==> src/rtl/alu_exec_unit.sv <==
// alu_exec_unit -- pipelined execute-stage ALU for the Y86-64 core.
//
// Accepts an operand pair plus function code over a valid/ready handshake,
// computes ADD/SUB/AND/XOR and returns the result with the condition-code
// register over a second valid/ready handshake. Two register stages:
// S1 holds the captured operation, S2 holds the computed result.
//
// Ports:
//   clk        rising-edge clock
//   rst        asynchronous reset, active-high
//   in_valid   operation presented by decode
//   in_ready   unit can take an operation this cycle
//   ifun       0 ADD, 1 SUB, 2 AND, 3 XOR, 4..15 illegal
//   val_a      operand A (signed)
//   val_b      operand B (signed)
//   set_cc     operation updates the condition codes
//   out_valid  result valid
//   out_ready  consumer takes the result
//   val_e      result
//   cc         {ZF, SF, OF} condition-code register
//   err        presented result came from an illegal ifun
module alu_exec_unit #(
  parameter int WIDTH = 64
) (
  input  logic                    clk,
  input  logic                    rst,
  input  logic                    in_valid,
  output logic                    in_ready,
  input  logic [3:0]              ifun,
  input  logic signed [WIDTH-1:0] val_a,
  input  logic signed [WIDTH-1:0] val_b,
  input  logic                    set_cc,
  output logic                    out_valid,
  input  logic                    out_ready,
  output logic signed [WIDTH-1:0] val_e,
  output logic [2:0]              cc,
  output logic                    err
);

  localparam logic [3:0] FN_ADD = 4'd0;
  localparam logic [3:0] FN_SUB = 4'd1;
  localparam logic [3:0] FN_AND = 4'd2;
  localparam logic [3:0] FN_XOR = 4'd3;

  localparam logic [2:0] CC_RESET = 3'b100;

  function automatic logic fn_legal(input logic [3:0] f);
    return (f <= FN_XOR);
  endfunction

  function automatic logic signed [WIDTH-1:0] alu_result(
    input logic [3:0]              f,
    input logic signed [WIDTH-1:0] a,
    input logic signed [WIDTH-1:0] b
  );
    logic signed [WIDTH-1:0] r;
    case (f)
      FN_ADD:  r = b + a;
      FN_SUB:  r = b - a;
      FN_AND:  r = b & a;
      FN_XOR:  r = b ^ a;
      default: r = '0;
    endcase
    return r;
  endfunction

  // Signed overflow: ADD overflows when equal-sign operands give a result of
  // the other sign; SUB (b - a) overflows when the operand signs differ and
  // the result sign departs from b. Logic ops never overflow.
  function automatic logic alu_ovf(
    input logic [3:0]              f,
    input logic signed [WIDTH-1:0] a,
    input logic signed [WIDTH-1:0] b,
    input logic signed [WIDTH-1:0] e
  );
    logic o;
    case (f)
      FN_ADD:  o = (a[WIDTH-1] == b[WIDTH-1]) && (e[WIDTH-1] != a[WIDTH-1]);
      FN_SUB:  o = (a[WIDTH-1] != b[WIDTH-1]) && (e[WIDTH-1] != b[WIDTH-1]);
      default: o = 1'b0;
    endcase
    return o;
  endfunction

  function automatic logic [2:0] alu_flags(
    input logic [3:0]              f,
    input logic signed [WIDTH-1:0] a,
    input logic signed [WIDTH-1:0] b,
    input logic signed [WIDTH-1:0] e
  );
    return {(e == '0), e[WIDTH-1], alu_ovf(f, a, b, e)};
  endfunction

  logic                    vld_p1;
  logic [3:0]              ifun_p1;
  logic signed [WIDTH-1:0] a_p1;
  logic signed [WIDTH-1:0] b_p1;
  logic                    set_cc_p1;

  logic                    vld_p2;
  logic signed [WIDTH-1:0] val_e_p2;
  logic                    err_p2;
  logic [2:0]              cc_q;

  logic                    s2_load;
  logic                    in_fire;
  logic                    legal_p1;
  logic signed [WIDTH-1:0] res_p1;
  logic [2:0]              flags_p1;

  // S2 moves whenever S1 has work and S2 is empty or being drained this edge,
  // so a consumed result and its successor swap without a bubble.
  assign s2_load  = vld_p1 && (!vld_p2 || out_ready);
  assign in_ready = !vld_p1 || s2_load;
  assign in_fire  = in_valid && in_ready;

  assign legal_p1 = fn_legal(ifun_p1);
  assign res_p1   = alu_result(ifun_p1, a_p1, b_p1);
  assign flags_p1 = alu_flags(ifun_p1, a_p1, b_p1, res_p1);

  // ---- stage boundary: decode -> S1 (operation capture) ----
  always_ff @(posedge clk) begin
    if (in_fire) begin
      ifun_p1   <= ifun;
      a_p1      <= val_a;
      b_p1      <= val_b;
      set_cc_p1 <= set_cc;
    end
  end

  always_ff @(posedge clk or posedge rst) begin
    if (rst) begin
      vld_p1 <= 1'b0;
    end else if (in_fire) begin
      vld_p1 <= 1'b1;
    end else if (s2_load) begin
      vld_p1 <= 1'b0;
    end
  end

  // ---- stage boundary: S1 -> S2 (result, error flag, condition codes) ----
  // The visible result fields are reset too, so a freshly reset unit
  // presents val_e = 0 / err = 0 rather than stale data.
  always_ff @(posedge clk or posedge rst) begin
    if (rst) begin
      vld_p2   <= 1'b0;
      val_e_p2 <= '0;
      err_p2   <= 1'b0;
      cc_q     <= CC_RESET;
    end else begin
      if (s2_load) begin
        vld_p2   <= 1'b1;
        val_e_p2 <= res_p1;
        err_p2   <= !legal_p1;
        if (set_cc_p1 && legal_p1) begin
          cc_q <= flags_p1;
        end
      end else if (out_ready) begin
        vld_p2 <= 1'b0;
      end
    end
  end

  assign out_valid = vld_p2;
  assign val_e     = val_e_p2;
  assign err       = err_p2;
  assign cc        = cc_q;

endmodule

==> config.mk <==
export PLATFORM = asap7
export DESIGN_NAME = alu_exec_unit
export DESIGN_NICKNAME = d
export VERILOG_FILES = /design/src/rtl/alu_exec_unit.sv
export SDC_FILE = /design/constraint.sdc
export NUM_CORES = 1
export LEC_CHECK = 0
export ABC_AREA = 1
export ABC_CLOCK_PERIOD_IN_PS = 930
export BUFFER_PORTS_ARGS = -buffer_cell BUFx2_ASAP7_75t_R
export CORE_ASPECT_RATIO = 0.5
export CORE_MARGIN = 2
export CORE_UTILIZATION = 50
export CORNER = TC
export CTS_CLUSTER_DIAMETER = 25
export CTS_CLUSTER_SIZE = 10
export DETAILED_ROUTE_END_ITERATION = 8
export PLACE_DENSITY_LB_ADDON = 0.08
export SYNTH_ARGS = -nofsm -noshare
export SYNTH_HDL_FRONTEND = slang
export SYNTH_SLANG_ARGS = --single-unit
==> constraint.sdc <==
# times in ps, capacitances in fF
create_clock -name clk -period 930 [get_ports clk]
set_input_delay 46.5 -clock clk [delete_from_list [all_inputs] [get_ports clk]]
set_output_delay 46.5 -clock clk [all_outputs]
set_load 2 [all_outputs]
# ---- Word level (Yosys, flattened, before mapping)
# Cells that the tools add are included.
dict set report op_classes {
  add_sub_neg 2
  magnitude_cmp 1
  n_eq_ne 7
  mux 6
  bitwise 2
  reduce_logical 15
}
# op n
set op_table {}
lappend op_table {{$pmux 64 s4} 1}
lappend op_table {{$add 64x64->64} 1}
lappend op_table {{$and 64x64->64} 1}
lappend op_table {{$logic_not 64->1} 1}
lappend op_table {{$sub 64x64->64} 1}
lappend op_table {{$xor 64x64->64} 1}
lappend op_table {{$eq 4x2->1 const B} 2}
lappend op_table {{$logic_and 1x1->1} 5}
lappend op_table {{$eq 4x1->1 const B} 1}
lappend op_table {{$le 4x2->1 const B} 1}
lappend op_table {{$logic_not 4->1} 1}
lappend op_table {{$mux 1} 4}
lappend op_table {{$reduce_bool 2->1} 2}
lappend op_table {{$logic_not 1->1} 3}
lappend op_table {{$ne 1x1->1} 3}
lappend op_table {{$logic_or 1x1->1} 2}
lappend op_table {{$pmux 1 s2} 1}
lappend op_table {{$reduce_and 2->1} 1}
lappend op_table {{$eq 1x1->1} 1}
dict set report totals {
  register_bits 203
  in_bits 137
  out_inout_bits 70
}

# ---- Longest topological paths before layout
# Gate-level depths: netlist (run 1).
dict set report depth {
  ltp_word 6
  depth_mapped 27
  mapped_depth_nobuf 25
}

# ---- Least setup slack after synthesis (run 1)
# Ideal clock, no wire load.
dict set report synth_timing {
  path_kind {register to register}
  startpoint {register a_p1[1]}
  endpoint {register cc_q[0] (netlist: cc[0])}
  setup_ps 23.6
  t_arrival_ps 598.2
  path_slack_ps 308.2
  stages_incl_launch_ff 24
  n_path_buf 1
  synth_period_minus_slack_ps 621.8
  cell_sequence {DFFHQNx1 BUFx12f NAND2x2 NOR2x2 NAND2x2 NOR2x1 AOI21x1 NOR2x2 XOR2x2 XOR2x2 NAND2x2 NOR2x1 NAND2x1 INVx2 NAND2x1 NOR2x1 NAND2x1 NAND2x1 AND2x2 OAI21x1 NOR2x1 NOR2x1 NOR2x1 OAI21x1}
}
dict set report synth_via {
  elab_chain_cells 5
  word_cells_on_any_way 8
}
# item line_no
set synth_rtl {}
lappend synth_rtl {{start, declared} 96} ;# logic signed [WIDTH-1:0] a_p1;
lappend synth_rtl {{start signal, assigned} 125} ;# a_p1 <= val_a;
lappend synth_rtl {{$sub 64x64->64 / $add 64x64->64 (equally long branches)} {59, 58}}
lappend synth_rtl {{$pmux 64 s4 *} 57} ;# case (f)
lappend synth_rtl {{$ne 1x1->1 (on tied branches)} {79, 78}}
lappend synth_rtl {{$logic_and 1x1->1 (on tied branches)} {79, 78}}
lappend synth_rtl {{$pmux 1 s2 *} 77} ;# case (f)
lappend synth_rtl {{end signal, assigned} 156} ;# cc_q <= flags_p1;
lappend synth_rtl {{end, declared} 103} ;# logic [2:0] cc_q;
# Mark *: on every way between the ends. The rest lies on a longest branch, timed or not.
# A chain may end at the register's enable or synchronous reset.

# ---- Final worst setup path (run 1)
dict set report layout_timing {
  startpoint {register ifun_p1[1]}
  endpoint {register cc_q[2] (netlist: cc[2])}
}
dict set report layout_via {
  elab_chain_cells 3
  word_cells_on_any_way 9
}
# item line_no
set layout_rtl {}
lappend layout_rtl {{start, declared} 95} ;# logic [3:0] ifun_p1;
lappend layout_rtl {{start signal, assigned} 124} ;# ifun_p1 <= ifun;
lappend layout_rtl {{$eq 4x2->1, or another cell as far along} 57}
lappend layout_rtl {{$pmux 64 s4 / $logic_and 1x1->1 (equally long branches)} {57, 155}}
lappend layout_rtl {{$logic_not 64->1 / $reduce_and 2->1 (equally long branches)} n/a}
# Several ways; a longest one is shown, not always the timed one.

==> summary.txt, run 1 <==
Placement
  – I/O Buffers: 206
  – Dpl hpwl: approximately 7.7 mm
  – Placed cell area: 345 um^2
  – Routability cong.: around 0.63

Routing
  – Drt initial violations: 450
  – Via density: 7.23
  – Vias: 27300
  – Drc violations: 0
  – Drt first pass iters: 5
  – Routed Antenna Nets: 0
  – Routed len/inst: approximately 2.5 um
  – Total Wirelength: 9.41 mm

Timing
  – Peak Freq: ~1300 MHz
  – Fin crit share: 0.811
  – Final setup TNS: 0 ps
  – Fin Hold WS: 4.10 ps
  – Max-slew headroom: 0.148
  – Finish-stage setup viols: 0
  – Period minus WS final: 754 ps
  – Max Slew Vio Count: 0
  – Hold Fails Final Rpt: 0
  – Worst Clk Skew: 12.0 ps
  – RSZ-0062 raised after global routing: false
  – Slew @ Worst Pin: 273 ps

Floorplanning
  – Die width: 40.5 um
  – Cell row count: 67
  – I/O pin total: 207
  – Initial core utilization: 0.506
  – Die area: 902 um^2
  – Die height: approximately 22 um
  – Core Footprint: 659 um^2

Setup path
  – Data arrival, critical path: 827 ps
  – Crit end category: flop
  – R2R cell count: 25
  – Slowest cell delay on critical path: 73 ps
  – Crit path max-delay cell type: DFFHQNx1
  – FF-to-FF setup slack: 176 ps
  – CP bufs+invs: 2
  – Cell family with most CP delay: simple AND/OR/NAND/NOR gates
  – Cell repeated most along the worst path: NAND2x1
  – Critical path peak fanout: 30
  – Crit. Startpoint: ifun_p1[1]
  – Setup Crit Path Kind: reg2reg
  – Worst reg2reg endpoint: cc[2]
  – RR Startpoint: ifun_p1[1]
  – CP required: 1003 ps
  – Crit start category: flop

Finish
  – Most common cell after layout, fill and taps aside: BUFx2
  – NumNets Final: 3723
  – Layout cell share with drive strength beyond 1: 0.260
  – Fin area: 382 um^2
  – Synth-to-Final Area Change: 14.7%
  – Leading cell types in the layout, fill and taps excluded: BUFx2, NOR2x1, NAND2x1
  – Ant. Diodes: 0

Min path
  – Hold Path End: a_p1[1]
  – Hold Path Stages: 4
  – Min-delay src: val_a[1]
  – Worst hold path type: in2reg

Clock tree
  – H-tree Lvls: 1
  – Clock buffer depth: 3
  – Sink Count: 203
  – Root Buffer Master: BUFx8
  – Clock Latency Late Sink: 101 ps
  – Post-CTS setup buffers: 0
  – CTS buffer count: 24
  – Worst-path clk slew: 14 ps
  – CTS tree: done

Power and ir drop
  – Max VDD drop: between 1.5 and 2 mV
  – Power Dens Cells: 4340 nW/um^2
  – Switching pwr: 789 uW
  – Seq pwr share: 0.242
  – Clk network pwr share: 0.181
  – Pint: 870 uW
  – Comb power frac: 0.577
  – Sw frac: 0.476
  – Leak pwr: 290 nW

Job
  – Max-cap viol count: 0

Synthesis
  – Avg Inst Size Synth: between 0.1 and 0.15 um^2
  – Mapped cell area: 333 um^2
  – #FFs+latches synth: 203
  – Synth top area cells: NOR2x1, DFFHQNx1, NAND2x1, OAI21x1, AOI21x1
  – Synth Warn #: 1
  – Synth top area share: 0.141
  – Count of cell types in the netlist: 41
  – Cell count after synthesis: ~3000
  – Synth area leader: NOR2x1
  – Sequential share of the synthesized area: 0.196

Global route
  – First-pass GRT wire length: 14.0 mm
  – Largest net degree at the start of global routing: 71
  – Global Route Usage Sum: 0.122
  – Total grt overflow: 0
  – Vias in the first global route: 24800

Status
  – Status: completed
## worst max-delay path by stage
stage                        to  slack, ps  cells after the start
final                     cc[2]        176                     25
after floorplan           cc[0]        308                     23
after detailed placement  cc[2]        189                     25
after global routing      cc[2]        144                     25
after CTS                 cc[2]        180                     25
after global placement    cc[2]        197                     25
## metal layers
metal	wire length, um	track usage	vias up
M5	261	0.0197	4
M2	3600	0.280	14900
M6	2	0	0
M7	0	0	-
M3	4580	0.252	1407
M4	966	0.0344	238
M1	-	-	10700
## tightest hold or removal path, delay by kind of cell
kind	cells	cell delay, ps
buf+inv	3	49
compound gates	1	20
## power groups by stage
stage	clock, mW	combinational, mW	sequential (mW)
floorplan	0	0.839	0.349
global placement	0	0.906	0.406
detailed placement	0	0.910	0.407
CTS	0.303	0.954	0.402
global route	0.313	1.00	0.406
finish	0.300	0.958	0.402
## what timing repair did
action	CTS	global route
hold endpoints to repair	146	1
gates resized for setup	0	0
hold buffers	385	1
## layout make-up
cell class,instances,area (um^2)
fill,3878,277
multi-input combinational,2268,237
sequential,203,65.3
timing repair buffer,612,45.0
inverter,406,18.0
clock buffer,40,8.43
tap,168,4.90
tie,70,3.06
clock inverter,2,0.496
## synthesized netlist by cell type, drive strengths merged
cell	number
OAI21	308
OR4	1
OR2	5
NOR3	40
NAND3	72
AO21	218
AOI211	5
FA	1
AND2	92
XOR2	105
OA21	15
INV	406
AO31	1
AO32	33
BUF	164
MAJ	5
AOI21	285
AOI22	1
TIEHI	1
XNOR2	15
NOR2	554
NAND2	453
AND3	33
OR3	15
DFFASRHQN	70
OA22	1
DFFHQN	133
AND4	10
## flip-flops by register name, indices dropped and copies added, names as in the netlist
| register | flops |
|---|---|
| set_cc_p1 | 1 |
| a_p1 | 64 |
| vld_p1 | 1 |
| ifun_p1 | 4 |
| cc | 3 |
| b_p1 | 64 |
| out_valid | 1 |
| val_e | 64 |
| err | 1 |
## metrics by stage
stage	cells	util	total power [mW]	setup WS (ps)
after global placement	3341	0.524	1.31	197
after floorplan	3111	-	1.19	308
after global routing	3769	0.580	1.72	144
final	3769	0.580	1.66	176
after CTS	3768	0.580	1.66	180
after detailed placement	3341	0.524	1.32	189
## cell families after synthesis
group                    after synthesis  synth area share
AO/OA/AOI/OAI                        867             0.285
XOR/XNOR                             120            0.0579
adder cells (fa/ha/maj)                6           0.00258
buffers and inverters                570            0.0928
flip-flops                           203             0.196
other                                  1          0.000131
AND/OR/NAND/NOR                     1275             0.366
(Power assumes the default switching activity.)
==> run 2, diff against run 1 <==
--- a/config.mk
+++ b/config.mk
@@ -5,8 +5,8 @@
 export SDC_FILE = /design/constraint.sdc
 export NUM_CORES = 1
 export LEC_CHECK = 0
-export ABC_AREA = 1
-export ABC_CLOCK_PERIOD_IN_PS = 930
+export ABC_AREA = 0
+export ABC_CLOCK_PERIOD_IN_PS = 610
 export BUFFER_PORTS_ARGS = -buffer_cell BUFx2_ASAP7_75t_R
 export CORE_ASPECT_RATIO = 0.5
 export CORE_MARGIN = 2
==> constraint.sdc (replaced) <==
# times in ps, capacitances in fF
create_clock -name clk -period 610 [get_ports clk]
set_input_delay 30.5 -clock clk [delete_from_list [all_inputs] [get_ports clk]]
set_output_delay 30.5 -clock clk [all_outputs]
set_load 2 [all_outputs]
==> summary.txt, run 2 <==
Status
  – Status: complete, but fails checks
  – Failing checks: negative setup slack

Min path
  – Hold Path Stages: 5 (+1)
  – Worst hold path type: in2reg
  – Hold Path End: b_p1[26]
  – Min-delay src: val_b[26]

Finish
  – Most common cell after layout, fill and taps aside: BUFx2
  – Fin area: 422 um^2 (+10%)
  – Synth-to-Final Area Change: 36.1%
  – NumNets Final: 3975 (+6.8%)
  – Ant. Diodes: 0 (unchanged)
  – Finished Core Util: 0.695 (+0.115)
  – Layout cell share with drive strength beyond 1: 0.569 (+0.308)
  – Leading cell types in the layout, fill and taps excluded: BUFx2, BUFx3, AO21x1

Synthesis
  – Synth top area cells: DFFHQNx1, DFFASRHQNx1, XNOR2x2, AO21x1, OA21x2
  – Most used DFF post-synth: DFFHQNx1
  – Synth Warn #: 1 (unchanged)
  – Synth area leader: DFFHQNx1
  – Sequential share of the synthesized area: 0.211 (+0.0147)
  – Synth top area share: 0.125 (-0.0159)
  – #FFs+latches synth: 203 (unchanged)
  – Most frequent cell after synthesis: AO21x1
  – Avg Inst Size Synth: 0.119 um^2 (+8.7%)
  – Count of cell types in the netlist: 49 (+20%)
  – Cell count after synthesis: 2603 (-14%)
  – Mapped cell area: 310 um^2 (-7.0%)
  – Synth cell count leaders: AO21x1, NOR2x1, BUFx2, OA21x2, INVx1
  – Ys async rst share: 0.345 (unchanged)

Clock tree
  – Worst-path clk slew: 13 ps (about the same)
  – Root Buffer Master: BUFx8
  – Clock Latency Late Sink: 101 ps (about the same)
  – CTS tree: done
  – H-tree Lvls: 1 (unchanged)
  – Sink Count: 203 (unchanged)
  – CTS buffer count: 24 (unchanged)
  – Clock buffer depth: 3 (unchanged)

Setup path
  – Crit end category: flop
  – CP required: 685 ps (-318 ps)
  – Crit start category: flop
  – Data arrival, critical path: 789 ps (-38 ps)
  – Worst reg2reg endpoint: cc[2]
  – RR Startpoint: ifun_p1[1]
  – Critical path peak fanout: 5 (-83%)
  – Setup Crit Path Kind: reg2reg
  – Cell Chain, Critical Path: AND3x4 -> AO21x1 -> XNOR2x2 -> FAx1 -> NOR2x1 -> AO21x1 -> AO211x2 -> AO32x1 -> AO221x1 -> AO211x2 -> AO21x1 -> AO21x2 -> OA211x2 -> NAND3x1 -> AND4x1 -> AND3x1 -> AND5x1 -> AND5x1 -> AND4x1 -> AO21x2
  – Cell family with most CP delay: compound AO/OA/AOI/OAI gates
  – R2R cell count: 20 (-20%)
  – Slowest cell delay on critical path: 56 ps (-17 ps)
  – CP bufs+invs: 0 (-2)
  – FF-to-FF setup slack: -104 ps (-280 ps)
  – Cell repeated most along the worst path: AO21x1
  – Crit path max-delay cell type: DFFHQNx1

Timing
  – Fin crit share: 1.17 (+0.360)
  – Final setup TNS: -888 ps (-888 ps)
  – Peak Freq: 1400 MHz (+5.6%)
  – Period minus WS final: 714 ps (-39.7 ps)
  – Max Slew Vio Count: 0 (unchanged)
  – Finish-stage setup viols: 26 (+26)
  – Worst Clk Skew: 10.8 ps (-1.18 ps)
  – Max-slew headroom: 0.185 (+0.0378)
  – Hold Fails Final Rpt: 0 (unchanged)
  – RSZ-0062 raised after global routing: true
  – Slew @ Worst Pin: 261 ps (-12.1 ps)
  – Fin worst setup slack: -104 ps (-280 ps)

Routing
  – Total Wirelength: 10.1 mm (+7.7%)
  – Via density: 7.64 (+5.6%)
  – Drt first pass iters: 4 (-1)
  – Drc violations: 0 (unchanged)
  – Routed length on M2: 3.41 mm (-5.3%)
  – Routed M4 length: 1.10 mm (+14%)
  – Routed len/inst: 2.52 um (+1.2%)
  – M3 WL post-DR: 5.30 mm (+16%)
  – Drt initial violations: 719 (+60%)
  – Vias: 30600 (+12%)
  – Routed Antenna Nets: 0 (unchanged)

Global route
  – Vias in the first global route: 27200 (+9.9%)
  – Largest net degree at the start of global routing: 100 (+41%)
  – First-pass GRT wire length: 14.9 mm (+6.5%)
  – Total grt overflow: 0 (unchanged)
  – Global Route Usage Sum: 0.139 (+0.0170)

Floorplanning
  – Die area: 848 um^2 (-6.0%)
  – Cell row count: 64 (-4.5%)
  – Die width: 39.2 um (-3.2%)
  – Die height: 21.6 um (-2.9%)
  – I/O pin total: 207 (unchanged)
  – Core Footprint: 607 um^2 (-7.9%)
  – Initial core utilization: 0.511 (+0.00494)

Power and ir drop
  – Leak pwr: 384 nW (+32%)
  – Max VDD drop: 2.95 mV (+61%)
  – Pwr Total: 2.82 mW (+70%)
  – Power Dens Cells: 6680 nW/um^2 (+54%)

Placement
  – I/O Buffers: 206 (unchanged)
  – Dpl hpwl: 7.86 mm (+2.6%)
  – Placed cell area: 374 um^2 (+8.4%)
  – Routability cong.: 0.639 (+1.3%)
  – Dpl ws: -89.6 ps (-278 ps)

Job
  – Max-cap viol count: 0 (unchanged)
-- run 2: changes by cell type after synthesis, sizes merged, moves of 96 or more --
cell | before | now
NOR2 | 554 | 201
NAND2 | 453 | 176
OAI21 | 308 | 43
AOI21 | 285 | 44
INV | 406 | 178
OA21 | 15 | 189
XNOR2 | 15 | 151
AND4 | 10 | 115
OR3 | 15 | 111
-- run 2: area by class of cell --
| type | instances | area, um^2 |
|---|---|---|
| clock inverter | 2 | 0.496 |
| fill | 3420 | 185 |
| sequential | 203 | 65.4 |
| inverter | 178 | 7.81 |
| clock buffer | 38 | 8.28 |
| timing repair buffer | 1350 | 111 |
| multi-input combinational | 2010 | 221 |
| tie | 70 | 3.06 |
| tap | 161 | 4.69 |
-- run 2: what timing repair did --
action                                  4_1_cts  5_1_grt
setup buffers                                19       11
endpoints found under the hold margin       166        0
endpoints found under the setup margin       32       34
cloned                                        1        0
pin swaps                                    77       37
resized for setup                            21        9
hold buffers                                491        0
-- run 2: worst max path at each step --
stage | slack [ps] | endpoint | cells after the start | startpoint
2_1_floorplan | -98 | cc[2] | 21 | ifun_p1[3]
3_3_place_gp | -86 | cc[2] | 20 | ifun_p1[2]
3_5_place_dp | -90 | cc[2] | 20 | ifun_p1[3]
4_1_cts | -102 | cc[2] | 20 | ifun_p1[1]
5_1_grt | -110 | cc[2] | 20 | ifun_p1[1]
6_report | -104 | cc[2] | 20 | ifun_p1[1]
-- run 2: cells by family (layout without fill, tap and decap cells) --
logic type      Yosys count  in the layout  synth area share
compound gates          766            766             0.287
xor+xnor                184            184            0.0952
fa+ha+maj                37             37            0.0159
buf+inv                 389           1568            0.0774
flops                   203            203             0.211
other cells               1             70          0.000141
simple gates           1023           1023             0.314
-- run 2: worst reg2reg max path, delay by kind of cell (launching register included) --
kind                       cells  stage delay [ps]
DFF                            1               56
adders and majority gates      1               38
xor gates and xnor gates       1               39
AOI/OAI and AO/OA             10              302
and+or+nand+nor                8              257
-- run 2: where the power goes --
group	leakage, nW	internal (mW)	total, mW	switching, mW
Sequential	43.1	0.488	0.559	0.0709
Combinational	328	0.991	1.81	0.814
Clock	12.9	0.277	0.454	0.177
Total	384	1.76	2.82	1.06
-- run 2: through the flow --
stage / hold WS (ps) / instances
2_1_floorplan: 27.3 / 2672
6_report: 5.55 / 4012
5_1_grt: 0.0418 / 4012
4_1_cts: 0.00782 / 4004
3_5_place_dp: 48.3 / 3456
3_3_place_gp: 47.6 / 3456
-- run 2: metal layers --
layer,share of wire,vias to the layer above,GRT usage
M7,0,-,0
M1,-,11700,-
M2,0.34,16700,0.294
M5,0.031,0,0.0221
M4,0.11,291,0.0335
M6,0,0,0
M3,0.52,1975,0.315
==> run 3, diff against run 2 <==
--- a/config.mk
+++ b/config.mk
@@ -5,12 +5,12 @@
 export SDC_FILE = /design/constraint.sdc
 export NUM_CORES = 1
 export LEC_CHECK = 0
-export ABC_AREA = 0
-export ABC_CLOCK_PERIOD_IN_PS = 610
+export ABC_AREA = 1
+export ABC_CLOCK_PERIOD_IN_PS = 870
 export BUFFER_PORTS_ARGS = -buffer_cell BUFx2_ASAP7_75t_R
 export CORE_ASPECT_RATIO = 0.5
 export CORE_MARGIN = 2
-export CORE_UTILIZATION = 50
+export CORE_UTILIZATION = 40
 export CORNER = TC
 export CTS_CLUSTER_DIAMETER = 25
 export CTS_CLUSTER_SIZE = 10
==> constraint.sdc (replaced) <==
# times in ps, capacitances in fF
create_clock -name clk -period 870 [get_ports clk]
set_input_delay 43.5 -clock clk [delete_from_list [all_inputs] [get_ports clk]]
set_output_delay 43.5 -clock clk [all_outputs]
set_load 2 [all_outputs]
==> summary.txt, run 3 (synthesis results as in run 1) <==
Floorplanning
  – Core Footprint: 826 um^2 (+36%)
  – Die width: 44.8 um (+14%)
  – I/O pin total: 207 (unchanged)
  – Die height: 24.4 um (+13%)
  – Die area: 1090 um^2 (+29%)
  – Initial core utilization: 0.404 (-0.107)
  – Cell row count: 75 (+17%)

Routing
  – Drc violations: 0 (unchanged)
  – Via density: 7.19 (-5.8%)
  – Vias: 27400 (-10%)
  – Drt initial violations: 439 (-39%)
  – Drt first pass iters: 4 (unchanged)
  – Total Wirelength: 10.0 mm (-0.89%)
  – Routed Antenna Nets: 0 (unchanged)
  – Routed len/inst: 2.63 um (+4.3%)

Setup path
  – Slowest cell delay on critical path: 72 ps (+16 ps)
  – Cell Chain, Critical Path: INVx1 -> NAND2x1 -> NOR2x1 -> BUFx3 -> AOI21x1 -> NOR2x1 -> OAI21x1 -> NAND2x1 -> NOR2x1 -> NAND2x1 -> NOR2x1 -> NOR2x1 -> NOR2x1 -> OAI21x1 -> AOI21x1 -> NAND2x1 -> NAND3x1 -> AND2x2 -> OAI21x1 -> NOR2x1 -> NAND2x1 -> NOR2x1 -> NAND2x1 -> OAI21x1
  – Setup Crit Path Kind: reg2reg
  – FF-to-FF setup slack: 96 ps (+200 ps)
  – Critical path peak fanout: 30 (+25)
  – RR Startpoint: ifun_p1[0]
  – Data arrival, critical path: 860 ps (+71 ps)
  – CP required: 955 ps (+271 ps)
  – R2R cell count: 24 (+20%)
  – Crit path max-delay cell type: DFFHQNx1
  – Cell repeated most along the worst path: NOR2x1
  – CP bufs+invs: 2 (+2)
  – Crit end category: flop
  – Cell family with most CP delay: simple AND/OR/NAND/NOR gates
  – Crit start category: flop
  – Worst reg2reg endpoint: cc[2]

Placement
  – Placed cell area: 346 um^2 (-7.6%)
  – Dpl hpwl: 8.21 mm (+4.4%)
  – I/O Buffers: 206 (unchanged)
  – Routability cong.: 0.616 (-3.6%)

Finish
  – Layout cell share with drive strength beyond 1: 0.265 (-0.304)
  – Fill cell count: 4758 (+39%)
  – Synth-to-Final Area Change: 15.3%
  – Fin area: 385 um^2 (-8.9%)
  – Leading cell types in the layout, fill and taps excluded: BUFx2, NOR2x1, NAND2x1
  – NumNets Final: 3747 (-5.7%)
  – Most common cell after layout, fill and taps aside: BUFx2
  – Ant. Diodes: 0 (unchanged)

Global route
  – Global Route Usage Sum: 0.108 (-0.0303)
  – Vias in the first global route: 24900 (-8.5%)
  – Largest net degree at the start of global routing: 101 (+1.0%)
  – Total grt overflow: 0 (unchanged)
  – First-pass GRT wire length: 14.7 mm (-1.4%)

Status
  – Status: complete, but fails checks
  – Failing checks: max-slew violations

Timing
  – Final setup TNS: 0 ps (+888 ps)
  – Max Slew Vio Count: 50 (+50)
  – Finish-stage setup viols: 0 (-100%)
  – Slew @ Worst Pin: 375 ps (+114 ps)
  – Peak Freq: 1290 MHz (-7.8%)
  – Fin crit share: 0.890 (-0.281)
  – Hold Fails Final Rpt: 0 (unchanged)
  – Max-slew headroom: -0.171 (-0.357)
  – Period minus WS final: 774 ps (+60.2 ps)
  – Worst Clk Skew: 13.4 ps (+2.55 ps)
  – RSZ-0062 raised after global routing: false

Min path
  – Worst hold path type: in2reg
  – Hold Path Stages: 4 (-1)
  – Hold Path End: b_p1[14]
  – Min-delay src: val_b[14]

Power and ir drop
  – Max VDD drop: 1.73 mV (-41%)
  – Power Dens Cells: 4640 nW/um^2 (-31%)
  – Leak pwr: 292 nW (-24%)

Clock tree
  – Clock buffer depth: 3 (unchanged)
  – Root Buffer Master: BUFx8
  – CTS tree: done
  – Worst-path clk slew: 12 ps (about the same)
  – Clock Latency Late Sink: 101 ps (about the same)
  – H-tree Lvls: 1 (unchanged)
  – CTS buffer count: 24 (unchanged)
  – Sink Count: 203 (unchanged)

Job
  – Max-cap viol count: 0 (unchanged)
[run 3: layout make-up]
class,instances,area [um^2],area share
Multi-Input combinational cell,2268,237,0.617
Sequential cell,203,65.3,0.170
Timing Repair Buffer,636,46.9,0.122
Inverter,406,18.0,0.0467
Clock buffer,39,8.60,0.0224
Tap cell,188,5.48,0.0143
Tie cell,70,3.06,0.00796
Clock inverter,1,0.117,0.000303
[run 3: through the flow]
| stage | hold WS (ps) | power [mW] | util | setup slack [ps] | cells |
|---|---|---|---|---|---|
| detailed placement | 68.6 | 1.42 | 0.419 | 120 | 3359 |
| floorplan | 48.9 | 1.27 | - | 248 | 3111 |
| CTS | 0.120 | 1.79 | 0.466 | 109 | 3810 |
| global placement | 68.3 | 1.41 | 0.419 | 124 | 3359 |
| global route | 0.521 | 1.86 | 0.466 | 73.9 | 3811 |
| finish | 6.15 | 1.78 | 0.466 | 95.5 | 3811 |
[run 3: worst reg2reg max path, stage delays in order (launching register included)]
cell      delay (ps)
DFFHQNx1          72
INVx1             35
NAND2x1           21
NOR2x1            47
BUFx3             68
AOI21x1           77
NOR2x1            21
OAI21x1           21
NAND2x1           35
NOR2x1            33
NAND2x1           27
NOR2x1            18
NOR2x1            21
NOR2x1            28
OAI21x1           40
AOI21x1           35
NAND2x1           24
NAND3x1           17
AND2x2            25
OAI21x1           18
NOR2x1            20
NAND2x1           15
NOR2x1            16
NAND2x1           18
OAI21x1           11
[run 3: how the worst max path moves through the flow]
stage               depth (start not counted)        from     to  slack, ps
finish                                     24  ifun_p1[0]  cc[2]         96
detailed placement                         24  ifun_p1[0]  cc[2]        120
global route                               23  ifun_p1[0]  cc[0]         74
global placement                           24  ifun_p1[0]  cc[2]        124
CTS                                        24  ifun_p1[0]  cc[2]        109
floorplan                                  23     a_p1[1]  cc[0]        248
[run 3: repair_timing]
action                    CTS  global route
hold endpoints to repair  159             1
hold buffers              411             1
setup buffers               0             0
gates resized for setup     0             0
[run 3: power by group]
group	switching [mW]	internal, mW
sequential	0.0895	0.340
clock	0.122	0.200
combinational	0.636	0.395
[run 3: per-layer routing]
metal	vias to the layer above	routed length, um	global-route usage
M1	10800	-	-
M2	15200	4200	0.262
M3	1228	4780	0.221
M4	211	766	0.0237
M5	0	291	0.0171
M6	0	0	0
M7	-	0	0
